### src/rtl/mem_pkg.sv
// Shared encodings and helpers for the memory access unit: access sizes,
// FSM states, byte-lane selection and store-data replication.
package mem_pkg;

    localparam logic [1:0] SZ_BYTE = 2'd0;
    localparam logic [1:0] SZ_HALF = 2'd1;
    localparam logic [1:0] SZ_WORD = 2'd2;

    typedef enum logic [1:0] {
        IDLE,
        ISSUE,
        WAIT,
        RESP
    } state_t;

    // Size code 3 behaves exactly like a word access.
    function automatic logic [3:0] f_byte_sel(input logic [1:0] size, input logic [1:0] low);
        case (size)
            SZ_BYTE: return 4'b0001 << low;
            SZ_HALF: return low[1] ? 4'b1100 : 4'b0011;
            default: return 4'b1111;
        endcase
    endfunction

    function automatic logic [31:0] f_store_data(input logic [1:0] size, input logic [31:0] wdata);
        case (size)
            SZ_BYTE: return {4{wdata[7:0]}};
            SZ_HALF: return {2{wdata[15:0]}};
            default: return wdata;
        endcase
    endfunction

    function automatic logic f_misaligned(input logic [1:0] size, input logic [1:0] low);
        case (size)
            SZ_BYTE: return 1'b0;
            SZ_HALF: return low[0];
            default: return low != 2'b00;
        endcase
    endfunction

    function automatic logic [1:0] f_align_low(input logic [1:0] size, input logic [1:0] low);
        case (size)
            SZ_BYTE: return low;
            SZ_HALF: return {low[1], 1'b0};
            default: return 2'b00;
        endcase
    endfunction

endpackage

### src/rtl/load_align.sv
// Picks the addressed byte/half/word lane out of a memory word and
// zero- or sign-extends it to 32 bits.
module load_align
    import mem_pkg::*;
(
    input  logic [31:0] i_data,
    input  logic [1:0]  i_addr,
    input  logic [1:0]  i_size,
    input  logic        i_signed,
    output logic [31:0] o_result
);

    logic [7:0]  w_byte;
    logic [15:0] w_half;

    always_comb begin
        w_byte = i_data[7:0];
        case (i_addr)
            2'd0: w_byte = i_data[7:0];
            2'd1: w_byte = i_data[15:8];
            2'd2: w_byte = i_data[23:16];
            2'd3: w_byte = i_data[31:24];
            default: w_byte = i_data[7:0];
        endcase
        w_half = i_addr[1] ? i_data[31:16] : i_data[15:0];

        o_result = i_data;
        case (i_size)
            SZ_BYTE: o_result = {{24{i_signed & w_byte[7]}}, w_byte};
            SZ_HALF: o_result = {{16{i_signed & w_half[15]}}, w_half};
            default: o_result = i_data;
        endcase
    end

endmodule

### src/rtl/mem_access_unit.sv
// Load/store unit between a valid/ready request port and a one-cycle-latency
// word memory. Define MISALIGN_TRAP_EN to fault misaligned half/word accesses.
module mem_access_unit
    import mem_pkg::*;
#(
    parameter int MEM_ADDR_BITS = 10,
    parameter int MEM_DATA_BITS = 32
) (
    input  logic                       clk,
    input  logic                       clr_n,
    input  logic                       req_valid,
    output logic                       req_ready,
    input  logic                       req_we,
    input  logic [1:0]                 req_size,
    input  logic                       req_signed,
    input  logic [MEM_ADDR_BITS+1:0]   req_addr,
    input  logic [MEM_DATA_BITS-1:0]   req_wdata,
    output logic                       rsp_valid,
    input  logic                       rsp_ready,
    output logic [MEM_DATA_BITS-1:0]   rsp_rdata,
    output logic                       rsp_misalign,
    output logic [MEM_ADDR_BITS-1:0]   mem_addr,
    output logic [MEM_DATA_BITS-1:0]   mem_data_in,
    output logic [3:0]                 mem_sel,
    output logic                       mem_str,
    output logic                       mem_ld,
    input  logic [MEM_DATA_BITS-1:0]   mem_data_out
);

    state_t                     r_state;
    logic                       r_we;
    logic [1:0]                 r_size;
    logic                       r_signed;
    logic [MEM_ADDR_BITS+1:0]   r_addr;
    logic                       r_rsp_valid;
    logic [MEM_DATA_BITS-1:0]   r_rsp_rdata;
    logic                       r_rsp_misalign;
    logic [MEM_DATA_BITS-1:0]   r_mem_data_in;
    logic [3:0]                 r_mem_sel;
    logic                       r_mem_str;
    logic                       r_mem_ld;

    logic [MEM_ADDR_BITS+1:0]   w_addr;
    logic [31:0]                w_load_result;
    logic                       w_fault;

    // Low address bits a size cannot use are dropped before registering.
    assign w_addr = {req_addr[MEM_ADDR_BITS+1:2], f_align_low(req_size, req_addr[1:0])};

`ifdef MISALIGN_TRAP_EN
    assign w_fault = f_misaligned(req_size, req_addr[1:0]);
`else
    assign w_fault = 1'b0;
`endif

    load_align u_load_align (
        .i_data   (mem_data_out),
        .i_addr   (r_addr[1:0]),
        .i_size   (r_size),
        .i_signed (r_signed),
        .o_result (w_load_result)
    );

    always_ff @(posedge clk) begin
        if (!clr_n) begin
            r_state        <= IDLE;
            r_we           <= 1'b0;
            r_size         <= 2'd0;
            r_signed       <= 1'b0;
            r_addr         <= '0;
            r_rsp_valid    <= 1'b0;
            r_rsp_rdata    <= '0;
            r_rsp_misalign <= 1'b0;
            r_mem_data_in  <= '0;
            r_mem_sel      <= 4'b0000;
            r_mem_str      <= 1'b0;
            r_mem_ld       <= 1'b0;
        end else begin
            case (r_state)
                IDLE: begin
                    if (req_valid) begin
                        r_we     <= req_we;
                        r_size   <= req_size;
                        r_signed <= req_signed;
                        r_addr   <= w_addr;
                        if (w_fault) begin
                            r_state        <= RESP;
                            r_rsp_valid    <= 1'b1;
                            r_rsp_misalign <= 1'b1;
                            r_rsp_rdata    <= '0;
                        end else begin
                            r_state       <= ISSUE;
                            r_mem_sel     <= f_byte_sel(req_size, w_addr[1:0]);
                            r_mem_data_in <= f_store_data(req_size, req_wdata);
                            r_mem_str     <= req_we;
                            r_mem_ld      <= !req_we;
                        end
                    end
                end
                ISSUE: begin
                    r_mem_sel     <= 4'b0000;
                    r_mem_data_in <= '0;
                    r_mem_str     <= 1'b0;
                    r_mem_ld      <= 1'b0;
                    if (r_we) begin
                        r_state     <= RESP;
                        r_rsp_valid <= 1'b1;
                        r_rsp_rdata <= '0;
                    end else begin
                        r_state <= WAIT;
                    end
                end
                // Memory read data is valid during this state.
                WAIT: begin
                    r_rsp_rdata <= w_load_result;
                    r_rsp_valid <= 1'b1;
                    r_state     <= RESP;
                end
                RESP: begin
                    if (rsp_ready) begin
                        r_rsp_valid    <= 1'b0;
                        r_rsp_misalign <= 1'b0;
                        r_state        <= IDLE;
                    end
                end
                default: r_state <= IDLE;
            endcase
        end
    end

    assign req_ready    = (r_state == IDLE);
    assign rsp_valid    = r_rsp_valid;
    assign rsp_rdata    = r_rsp_rdata;
    assign rsp_misalign = r_rsp_misalign;
    assign mem_addr     = r_addr[MEM_ADDR_BITS+1:2];
    assign mem_data_in  = r_mem_data_in;
    assign mem_sel      = r_mem_sel;
    assign mem_str      = r_mem_str;
    assign mem_ld       = r_mem_ld;

endmodule

### config.mk
export PLATFORM = ihp-sg13g2
export DESIGN_NAME = mem_access_unit
export DESIGN_NICKNAME = d
export VERILOG_FILES = /design/src/rtl/mem_pkg.sv /design/src/rtl/load_align.sv /design/src/rtl/mem_access_unit.sv
export SDC_FILE = /design/constraint.sdc
export NUM_CORES = 1
export LEC_CHECK = 0
export BUFFER_PORTS_ARGS = -buffer_cell sg13g2_buf_2
export CAP_MARGIN = 20
export CORE_MARGIN = 30
export CORE_UTILIZATION = 53
export DETAILED_ROUTE_END_ITERATION = 8
export HOLD_SLACK_MARGIN = 0.15
export PLACE_DENSITY = 0.83
export SYNTH_ARGS = -nofsm -noshare
export SYNTH_HDL_FRONTEND = slang
export SYNTH_HIERARCHICAL = 1
export SYNTH_SLANG_ARGS = --single-unit
### constraint.sdc
create_clock -name clk -period 1.5 [get_ports clk]
set_input_delay 0.075 -clock clk [delete_from_list [all_inputs] [get_ports clk]]
set_output_delay 0.075 -clock clk [all_outputs]
set_load 0.05 [all_outputs]
== Word-level counts from Yosys, hierarchy flattened ==
Index checks and enable logic that the tools add are counted.
Word-level totals
  flip-flop bits (word level): 89
  bits of input ports: 84
  output and inout bits: 83
  logic and storage cells: 62
Operators by class
  equality and inequality tests: 11
  shifts and indexed selects: 1
  multiplexer cells: 24
  bitwise operators: 3
  reductions and logical operators: 12
Operators with widths (number)
  one-hot mux 32 bit (2 select lines): 4
  two-way mux 32 bit: 2
  one-hot mux 8 bit (4 select lines): 1
  two-way mux 16 bit: 1
  one-hot mux 4 bit (2 select lines): 2
  equality test 2 x 1 -> 1 bit, second input constant: 4
  equality test 2 bit, second input constant: 4
  zero test 2 bit: 4
  two-way mux 4 bit: 2
  one-hot mux 2 bit (4 select lines): 1
  AND reduction 2 bit: 4
  != test 2 bit, second input constant: 3
  two-way mux 1 bit: 5
  two-way mux 2 bit: 2
  one-hot mux 1 bit (2 select lines): 2
  one-hot mux 2 bit (2 select lines): 1
  nonzero test 2 bit: 2
  << shifter 1 x 2 -> 4 bit, first input constant: 1
  one-hot mux 1 bit (3 select lines): 1
  AND reduction 3 bit: 1
  AND 1 bit: 2
  zero test 1 bit: 1
  NOT 1 bit: 1

== Depth between registers and ports, before layout ==
Gate-level depths: netlist of the first run.
  depth after elaboration: 6
  mapped depth: 8
  depth with buffers taken out: 6

== By module ==
Netlist of the first run, hierarchy kept.
Modules (own cells, without submodules)
  mem_access_unit: times used 1, cells each 400, area an instance 7590.4 µm², sequential area each 4360.0 µm²
  load_align: times used 1, cells each 104, area an instance 1220.3 µm², sequential area each 0.0 µm²

== Worst setup path after synthesis of the first run ==
Ideal clock, no wire load.
  path kind: register to register
  start point: register r_addr[1]
  end point: register r_rsp_rdata[21] (netlist: rsp_rdata[21])
  library setup time: 119 ps
  arrival: 959 ps
  required time: 1381 ps
  slack: 422 ps
  stages on the path, launching flop included: 8
  cells stage by stage: dfrbpq_1 mux4_1 and2_1 buf_4 buf_8 a21o_1 and2_1 a21o_1
Between the ends
  word-level cells in the longest chain between the ends: 5
  elaborated cells on any way between the ends: 10
  those cells by class: 3 x eq/ne; 4 x mux; 2 x bitwise; 1 x reduce/logical
Ends and longest elaborated chain
  start: declaration: RTL line mem_access_unit.sv:34  | logic [MEM_ADDR_BITS+1:0] r_addr;
  start signal: assignment: RTL line mem_access_unit.sv:85  | r_addr <= w_addr;
  equality test 2 bit (tied with other cells): RTL line load_align.sv:18  | case (i_addr)
  one-hot mux 8 bit (4 select lines): RTL line load_align.sv:18
  AND 1 bit: RTL line load_align.sv:29  | SZ_BYTE: o_result = {{24{i_signed & w_byte[7]}}, w_byte};
  one-hot mux 32 bit (2 select lines) (*): RTL line load_align.sv:28  | case (i_size)
  via w_load_result[21]: RTL line mem_access_unit.sv:44  | logic [31:0] w_load_result;
  one-hot mux 32 bit (2 select lines) (*): RTL line mem_access_unit.sv:79  | case (r_state)
  end signal: assignment: RTL line mem_access_unit.sv:115  | r_rsp_rdata <= w_load_result;
  end: declaration: RTL line mem_access_unit.sv:36  | logic [MEM_DATA_BITS-1:0] r_rsp_rdata;
The timed path passes the listed nets; every way through them passes the cells marked *.
A chain may end at the register's enable or synchronous reset.

== Final worst setup path of the first run ==
  start point: register r_state[1]
  end point: register r_addr[7]
Between the ends
  word-level cells in the longest chain between the ends: 2
Ends and longest elaborated chain
  start: declaration: RTL line mem_access_unit.sv:30  | state_t r_state;
  start signal: assignment: RTL line mem_access_unit.sv:66  | r_state <= IDLE;
  start signal: assignment: RTL line mem_access_unit.sv:87  | r_state <= RESP;
  start signal: assignment: RTL line mem_access_unit.sv:92  | r_state <= ISSUE;
  zero test 2 bit: RTL line mem_access_unit.sv:79
  AND reduction 2 bit (no line)
Every way passes these cells.

==> impl_metrics.ini, run 1 <==
[outcome]
status = finished with violations
failed_checks = max-fanout violations

[routing]
route.metal4.wl_mm = 2.70
drc_errors = 0
vias_per_cell = 5.83
vias = 5105
antenna_left = 0
firstDrtPassIters = 4
drt_iter0_drc = 453
wirelength_mm = 26.8
avgRoutedWirePerCell_um = 30.6
wl_metal3_mm = 10.3
routedLengthmetal2_mm = 13.8

[floorplan]
die_w_um = 189
start_util_pct = 53.3
die_h_um = 189
die_area_um2 = 35700
rows = 34
ios = 167
taps = 0
core_um2 = 16500

[yosys]
synth-seq-area-share_pct = 49.5
ys_top_cells_by_area = dfrbpq_1 49%, a21o_1 6.9%, a22oi_1 6.0%
synth_seq_cells = 89
yosysTopAreaCell = dfrbpq_1
ys_types = 30
synth.avg_cell_area_um2 = 17.5
synth_area_um2 = 8810
synth_ff_type = dfrbpq_1
synth_warnings = 4
yosysMostFrequentCell = dfrbpq_1
synth_common_cells = 89 x dfrbpq_1, 54 x nand2_1, 49 x a22oi_1
synth_cells = 504
synth_top_area_share_pct = 49.5

[power]
p_clk_share_pct = 23.8
irDropWorstVdd_mv = 6.64
swShare_pct = 22.3
p_comb_share_pct = 18.8
p_per_area_nw_per_um2 = 479
p_int_uw = 4700
leakagePower_uw = 0.358
pwr-share-seq_pct = 57.3
power_switching_uw = 1350

[grt]
grt_pass1_vias = 5124
antenna_found_initial = 0
grt_max_degree = 17
grt_pass1_wl_mm = 38.8
grtUsageTotal_pct = 9.78
grt.overflow.total = 0

[critical_path]
worstSetupStartpoint = r_state[1]
r2r-start = r_state[1]
crit_path_cell_trace = nor2_2 > and2_2 > buf_4 > buf_1 > nand2_1 > a21oi_1 > dlygate4sd3_1
path_max_fanout = 8
arrival_ns = 1.66
path_class = reg -> reg
critPathLaunchType = flip-flop
required_ns = 1.71
cp_slowest_cell = dlygate4sd3_1
cpPeakStageDelay_ns = 0.39
cp.buffers_inverters = 3
cp-end-kind = flip-flop
crit_family = buffers and inverters

[flow_run]
cap_violations = 0

[clocking]
clk_path_buf_depth = 2
clkLatencyLatePin_ns = 0.34
clockRootBuffer = buf_4
cts_inserted_buffers = 17
htreeDepth = 4
cts_setup_buffers = 0
cts.sinks = 89
clkSlewWorstSetupHoldPaths_ns = 0.04
tritoncts = built

[placement]
hpwlAfterDp_mm = 18.9
io_buffers = 165
gp_congestion = 0.591
dpl.cell_count = 755
post_dp_cell_area_um2 = 10600

[timing]
finalSetupViolations = 0
slew_headroom_pct = 80.6
fin_skew_ns = 0.00725
fin_tns_setup_ns = 0
min_period_ns = 1.44
worst_pin_slew_ns = 0.487
timing.final.crit_share_pct = 96.3
drv_fanout = 1
max_freq_mhz = 692
rsz0062_at_grt = false
hold_viol = 0
maxSlewViolCount = 0
timing.hold.ws_ns = 0.185

[final_layout]
area_delta_synth_final_pct = 43.3
drive_gt1_share_pct = 23.2
antenna_cells = 0
fin_cells = 875
final_cell_area_um2 = 12600
fin_util_pct = 76.4
fin_nets = 954

[worst_hold_path]
hold_path_class = in -> reg
hp-start = req_wdata[17]
-- power by group through the flow --
stage | registers [µW] | clock network (µW) | logic, µW
global placement | 3490 | 0 | 899
CTS | 3460 | 1460 | 1090
floorplan | 3650 | 0 | 506
global route | 3470 | 1540 | 1210
detailed placement | 3500 | 0 | 920
finish | 3470 | 1440 | 1140
-- area by class of cell --
cell class                 instances  area, µm²
sequential                        89       4360
fill                             657       3900
multi-input combinational        349       3650
timing repair buffer             306       3440
tie                               90        653
clock buffer                      17        392
inverter                          17       96.2
clock inverter                     7       38.1
-- worst register-to-register path: cells and delay by family, from the launching register on --
kind | cells | stage delay [ns]
buf+inv | 3 | 0.65
simple gates | 3 | 0.36
compound gates | 1 | 0.07
flops | 1 | 0.24
-- cell usage in the layout, fill, tap and decap left out --
| cell type | Yosys | routed |
|---|---|---|
| mux4_1 | 2 | 2 |
| buf_8 | 9 | 18 |
| buf_4 | 6 | 2 |
| nand2_2 | 2 | 2 |
| o21ai_1 | 40 | 40 |
| dlygate4sd3_1 | 0 | 96 |
| a22oi_1 | 49 | 49 |
| mux2_1 | 29 | 29 |
| nand2_1 | 54 | 54 |
| nand2b_1 | 16 | 16 |
| nor2_1 | 20 | 20 |
| or2_1 | 1 | 1 |
| and2_1 | 43 | 42 |
| tielo | 1 | 1 |
| nand2b_2 | 2 | 2 |
| nor2_2 | 3 | 3 |
| inv_2 | 2 | 2 |
| dfrbpq_2 | 0 | 2 |
| nand3b_1 | 1 | 1 |
| a21o_1 | 48 | 48 |
| inv_1 | 15 | 22 |
| buf_1 | 21 | 38 |
| nor2b_1 | 5 | 5 |
| buf_2 | 7 | 169 |
| nand3_1 | 12 | 12 |
| nor3_1 | 1 | 1 |
| and2_2 | 0 | 1 |
| a21oi_1 | 19 | 19 |
| tiehi | 1 | 89 |
| dfrbpq_1 | 89 | 87 |
| or2_2 | 1 | 1 |
| nor2b_2 | 1 | 1 |
-- through the flow --
stage / total power (µW) / setup WS [ns]
final: 6050 / 0.0558
after global routing: 6230 / 0.0193
after CTS: 6010 / 0.0487
after detailed placement: 4420 / 0.258
after global placement: 4390 / 0.310
after floorplan: 4160 / 0.422
-- worst paths after layout --
check                                       end  slack (ns)  cells after the start
worst min register to register       mem_sel[3]        0.29                      2
worst min-delay path            mem_data_in[17]        0.19                      5
worst max register to register        r_addr[7]        0.06                      7
worst max-delay path                  r_addr[7]        0.06                      7
-- logic make-up (layout without fill, tap and decap cells) --
| logic type | count (synthesis) | in the layout | synth area share [%] |
|---|---|---|---|
| AND/OR/NAND/NOR | 162 | 162 | 15.5 |
| AO/OA/AOI/OAI | 156 | 156 | 19.0 |
| flip-flops | 89 | 89 | 49.5 |
| buffers and inverters | 64 | 347 | 9.00 |
| multiplexers | 31 | 31 | 6.84 |
| other | 2 | 90 | 0.165 |
-- metal layers --
metal	vias to the layer above	global-route usage (%)	part of all wire (%)
Metal2	2365	25.6	51
Metal3	286	13.5	38
Metal5	-	0	0
Metal1	2454	-	-
Metal4	0	1.62	10
-- registers in the layout, indices dropped and copies added, names as in the netlist --
name and cells:
mem_sel 4, mem_ld 1, mem_str 1, r_signed 1, mem_data_in 32, r_size 2
rsp_rdata 32, r_we 1, r_addr 12, rsp_valid 1, r_state 2
-- repair_timing --
action	CTS	global route
hold buffers	96	0
setup endpoints to repair	0	4
resized for setup	0	6
endpoints found under the hold margin	89	0
(Power assumes the default switching activity.)
==> run 2: changes to the inputs <==
- BUFFER_PORTS_ARGS: -buffer_cell sg13g2_buf_2 -> unset
- CORE_UTILIZATION: 53 -> 62
- DONT_BUFFER_PORTS: unset -> 1
- PLACE_DENSITY: 0.83 -> 0.81
- SYNTH_HIERARCHICAL: 1 -> unset
==> run 2 against run 1 <==
Effect of this change:
- the run still ends with max-fanout violations unresolved
- highest routed layer is now Metal5
- utilization up 3.1 points
- clock skew is essentially flat
- synthesized area fell by 2.1%
- worst setup slack got worse by 0.017 ns
- critical endpoint is now mem_data_in[11]
==> impl_metrics.ini, run 2 <==
[floorplan]
core_um2 = 13800
die_h_um = 178
die_w_um = 178
rows = 31
start_util_pct = 62.6
ios = 167
taps = 0
die_area_um2 = 31700

[clocking]
cts_setup_buffers = 0
clkLatencyLatePin_ns = 0.34
tritoncts = built
clk_path_buf_depth = 2
cts.sinks = 89
clkSlewWorstSetupHoldPaths_ns = 0.03
htreeDepth = 4
cts_inserted_buffers = 17
clockRootBuffer = buf_4

[timing]
worst_pin_slew_ns = 0.419
timing.final.crit_share_pct = 97.4
timing.hold.ws_ns = 0.223
min_period_ns = 1.46
maxSlewViolCount = 0
drv_fanout = 1
slew_headroom_pct = 83.3
hold_viol = 0
fin_skew_ns = 0.00738
max_freq_mhz = 684
fin_tns_setup_ns = 0
finalSetupViolations = 0
rsz0062_at_grt = false

[critical_path]
path_class = in -> reg
required_ns = 1.71
arrival_ns = 1.67
critPathLaunchType = primary input
cp-end-kind = flip-flop
crit_path_cell_trace = dlygate4sd3_1 > buf_2 > buf_2 > nor2_1 > buf_2 > mux2_1 > a22oi_1 > nor2_1
reg2reg_slack_ns = 0.11
cpPeakStageDelay_ns = 0.50
path_common_cell = buf_2
path_max_fanout = 8
cp_slowest_cell = dlygate4sd3_1

[final_layout]
fin_nets = 757
fillers = 465
drive_gt1_share_pct = 5.75
final_common_cell = dlygate4sd3_1
area_delta_synth_final_pct = 27.0
fin_cells = 678
antenna_cells = 0
mostFrequentLayoutCells = 91 x dlygate4sd3_1, 89 x dfrbpq_1, 89 x tiehi, 72 x a22oi_1, 50 x buf_1
fin_util_pct = 79.5

[routing]
vias = 4555
antenna_left = 0
drt_iter0_drc = 335
drc_errors = 0
avgRoutedWirePerCell_um = 37.4
vias_per_cell = 6.72
wirelength_mm = 25.4
firstDrtPassIters = 4

[power]
irDropWorstVdd_mv = 4.75
p_int_uw = 4560
power_switching_uw = 1280
swShare_pct = 22.0
p_clk_share_pct = 24.5
p_comb_share_pct = 12.9
p_total_uw = 5840
leakagePower_uw = 0.272
pwr-share-seq_pct = 62.6
p_per_area_nw_per_um2 = 533

[yosys]
yosysTopAreaCell = dfrbpq_1
synth_top_area_share_pct = 50.5
synth.avg_cell_area_um2 = 18.2
synth_ff_type = dfrbpq_1
synth_common_cells = 89 x dfrbpq_1, 72 x a22oi_1, 41 x nor2_1
synth_seq_cells = 89
yosysMostFrequentCell = dfrbpq_1
synth_warnings = 1
synth-seq-area-share_pct = 50.5
ys_top_cells_by_area = dfrbpq_1 51%, a22oi_1 9.1%, mux2_1 8.0%
ys_types = 28
synth_cells = 474
synth_area_um2 = 8630

[outcome]
status = finished with violations
failed_checks = max-fanout violations

[worst_hold_path]
hold_path_class = in -> reg

[placement]
hpwlAfterDp_mm = 17.7
io_buffers = 0
gp_congestion = 0.572
dpl.cell_count = 560

[grt]
grt.overflow.total = 0
grt_max_degree = 21
grtUsageTotal_pct = 10.6
antenna_found_initial = 0
grt_pass1_vias = 4333
grt_pass1_wl_mm = 36.1

[flow_run]
cap_violations = 0
## run 2: changes by cell type in the layout (fill, tap and decap cells not counted), moves of 9 or more
cell,before,now
nand2_2,2,11
buf_1,38,50
a21o_1,48,17
mux2_1,29,38
a221oi_1,0,24
o21ai_1,40,11
nand2_1,54,32
a22oi_1,49,72
and2_1,42,5
buf_2,169,6
nor2_1,20,41
## run 2: layer usage
layer / track usage [%] / vias to the layer above / wire [µm] / part of all wire, %
Metal5: 0 / - / 3 / 0.012
Metal2: 28.2 / 2216 / 13300 / 53
Metal1: - / 2105 / - / -
Metal3: 14.9 / 232 / 10500 / 41
Metal4: 0.879 / 2 / 1550 / 6.1
## run 2: per-stage QoR
stage / setup WS (ns) / instance area (µm²)
after detailed placement: 0.272 / 9010
after global placement: 0.362 / 9010
after floorplan: 0.164 / 9270
after global routing: 0.00416 / 11000
final: 0.0387 / 11000
after CTS: 0.0687 / 10900
## run 2: area by class of cell
type	instances	area, µm²	area share [%]
tie	90	653	5.96
clock inverter	7	38.1	0.348
multi-input combinational	318	3540	32.3
timing repair buffer	149	1930	17.6
inverter	8	43.5	0.397
clock buffer	17	392	3.58
sequential	89	4360	39.8
## run 2: cell families (layout without fill, tap and decap cells)
kind of cell    count (synthesis)  after routing  synth area share [%]
simple gates                  129            129                  12.7
flops                          89             89                  50.5
compound gates                149            149                  19.4
other cells                     2             90                 0.168
mux                            40             40                  8.87
buf+inv                        65            181                  8.33
## run 2: final timing paths
| check | cells after the start | from | endpoint |
|---|---|---|---|
| setup / recovery | 8 | req_size[1] | mem_data_in[11] |
| hold / removal | 3 | req_addr[10] | r_addr[10] |
| setup reg to reg | 5 | r_addr[1] | rsp_rdata[21] |
| hold reg to reg | 2 | r_size[0] | rsp_rdata[15] |
## run 2: repair_timing
action	in CTS	in global routing
endpoints found under the setup margin	0	20
endpoints found under the hold margin	89	0
hold buffers	91	0
gates resized for setup	0	5
## run 2: critical path, delay by kind of cell
family | cells | cell delay (ns)
buffers and inverters | 4 | 1.06
AND/OR/NAND/NOR | 2 | 0.24
multiplexers | 1 | 0.20
AO/OA/AOI/OAI | 1 | 0.10
## run 2: power by group through the flow
stage                     logic (µW)  registers (µW)  clock network [µW]
after floorplan                  531            3610                   0
after global placement           492            3690                   0
after detailed placement         511            3700                   0
after CTS                        702            3660                1440
after global routing             809            3670                1520
final                            754            3660                1430
==> run 3: changes to the inputs <==
--- a/config.mk
+++ b/config.mk
@@ -16,2 +16,3 @@
 export SYNTH_HDL_FRONTEND = slang
 export SYNTH_SLANG_ARGS = --single-unit
+export TNS_END_PERCENT = 50
==> constraint.sdc (replaced) <==
create_clock -name clk -period 1.5 [get_ports clk]
set_input_delay 0 -clock clk [delete_from_list [all_inputs] [get_ports clk]]
set_output_delay 0 -clock clk [all_outputs]
set_load 0.05 [all_outputs]
==> run 3 against run 2 <==
Effect of this change:
- the run still ends with max-fanout violations unresolved
- first-iteration DRC count is 39% higher
- non-clock buffer count is 12 higher
- clock power barely moved
- final area rose by 2.0%
- global-route usage increased by 0.23 points
- critical endpoint is now rsp_rdata[17]
- largest power group unchanged
==> impl_metrics.ini, run 3 (synthesis results as in run 2) <==
[critical_path]
critPathLaunchType = flip-flop
cp_slowest_cell = dlygate4sd3_1
reg2reg_slack_ns = 0.07
path_max_fanout = 6
reg2reg_to = rsp_rdata[17]
required_ns = 1.68
crit_family = buffers and inverters
arrival_ns = 1.61
path_class = reg -> reg
r2r-start = r_addr[1]
r2r_cells = 5
crit_path_cell_trace = mux4_1 > dlygate4sd3_1 > nand2_2 > buf_1 > a221oi_1
cpPeakStageDelay_ns = 0.38
cp-end-kind = flip-flop
cp.buffers_inverters = 2

[grt]
antenna_found_initial = 0
grt_max_degree = 21
grtUsageTotal_pct = 10.8
grt.overflow.total = 0
grt_pass1_wl_mm = 37.0
grt_pass1_vias = 4492

[worst_hold_path]
hp-start = mem_data_out[7]
holdPathEnd = rsp_rdata[9]
hold_path_class = in -> reg
holdPathStages = 4

[outcome]
failed_checks = max-fanout violations
status = finished with violations

[final_layout]
area_delta_synth_final_pct = 29.6
drive_gt1_share_pct = 6.23
fin_nets = 769
fin_util_pct = 81.1
antenna_cells = 0
final_common_cell = dlygate4sd3_1
mostFrequentLayoutCells = 103 x dlygate4sd3_1, 89 x tiehi, 88 x dfrbpq_1, 72 x a22oi_1, 47 x buf_1
final_cell_area_um2 = 11200

[routing]
routedLengthmetal2_mm = 13.1
firstDrtPassIters = 5
route.metal4.wl_mm = 1.97
wirelength_mm = 25.9
avgRoutedWirePerCell_um = 37.6
vias = 4630
wl_metal3_mm = 10.8
drt_iter0_drc = 467
antenna_left = 0
vias_per_cell = 6.71
drc_errors = 0

[timing]
maxSlewViolCount = 0
fin_tns_setup_ns = 0
fin_ws_ns = 0.0668
min_period_ns = 1.43
fin_skew_ns = 0.00679
timing.final.crit_share_pct = 95.5
drv_fanout = 1
worst_pin_slew_ns = 0.435
finalSetupViolations = 0
max_freq_mhz = 698
slew_headroom_pct = 82.7
hold_viol = 0
rsz0062_at_grt = false

[clocking]
clkSlewWorstSetupHoldPaths_ns = 0.04
clkLatencyLatePin_ns = 0.34
clockRootBuffer = buf_4
cts.sinks = 89
tritoncts = built
clk_path_buf_depth = 2
htreeDepth = 4
cts_setup_buffers = 0
cts_inserted_buffers = 17

[floorplan]
die_area_um2 = 31700
start_util_pct = 62.6
rows = 31
die_h_um = 178
core_um2 = 13800
taps = 0
die_w_um = 178
ios = 167

[power]
irDropWorstVdd_mv = 8.30
p_per_area_nw_per_um2 = 527
p_total_uw = 5890
leakagePower_uw = 0.259

[placement]
post_dp_cell_area_um2 = 9030
hpwlAfterDp_mm = 17.5
io_buffers = 0
gp_congestion = 0.570
place_ws_ns = 0.312

[flow_run]
cap_violations = 0
## run 3: changes by cell type in the layout (fill, tap and decap cells not counted), sizes merged
cell,delta
dlygate4sd3,+12
## run 3: timing repair
item,in CTS,in global routing
endpoints found under the hold margin,89,0
setup endpoints to repair,0,11
hold buffers,103,0
resized for setup,0,5
## run 3: worst max path at each step
stage                     startpoint             to  slack, ns  depth (start not counted)
final                      r_addr[1]  rsp_rdata[17]       0.07                          5
after detailed placement   r_addr[1]  rsp_rdata[12]       0.31                          4
after floorplan           r_state[0]      r_addr[0]       0.16                          7
after global routing       r_addr[0]  rsp_rdata[17]       0.01                          6
after CTS                  r_addr[1]  rsp_rdata[28]       0.04                          5
after global placement    r_state[0]  rsp_rdata[30]       0.37                          6
## run 3: cell type report
class	count	area (µm²)
Inverter	8	43.5
Timing Repair Buffer	161	2150
Fill cell	461	2600
Clock inverter	7	38.1
Sequential cell	89	4360
Multi-Input combinational cell	318	3540
Tie cell	90	653
Clock buffer	17	392
## run 3: worst reg2reg max path, stage by stage, from the launching register on
cell and delay, ns:
dfrbpq_2 0.22, mux4_1 0.20, dlygate4sd3_1 0.38, nand2_2 0.11, buf_1 0.17, a221oi_1 0.19
## run 3: power by group
| part | internal (µW) | switching [µW] | total [µW] |
|---|---|---|---|
| sequential | 3380 | 275 | 3660 |
| clock | 819 | 625 | 1440 |
| combinational | 385 | 403 | 788 |
| total | 4590 | 1300 | 5890 |
## run 3: per-stage QoR
step                hold slack (ns)  std cells
floorplan                     0.106        562
global placement             0.0952        559
detailed placement           0.0960        559
CTS                           0.171        686
global route                  0.183        690
finish                        0.194        690
## run 3: layer usage
layer	share of wire, %	up-vias	GRT usage [%]
Metal1	-	2128	-
Metal2	51	2231	28.1
Metal3	42	271	15.4
Metal4	7.6	0	1.33
Metal5	0	-	0
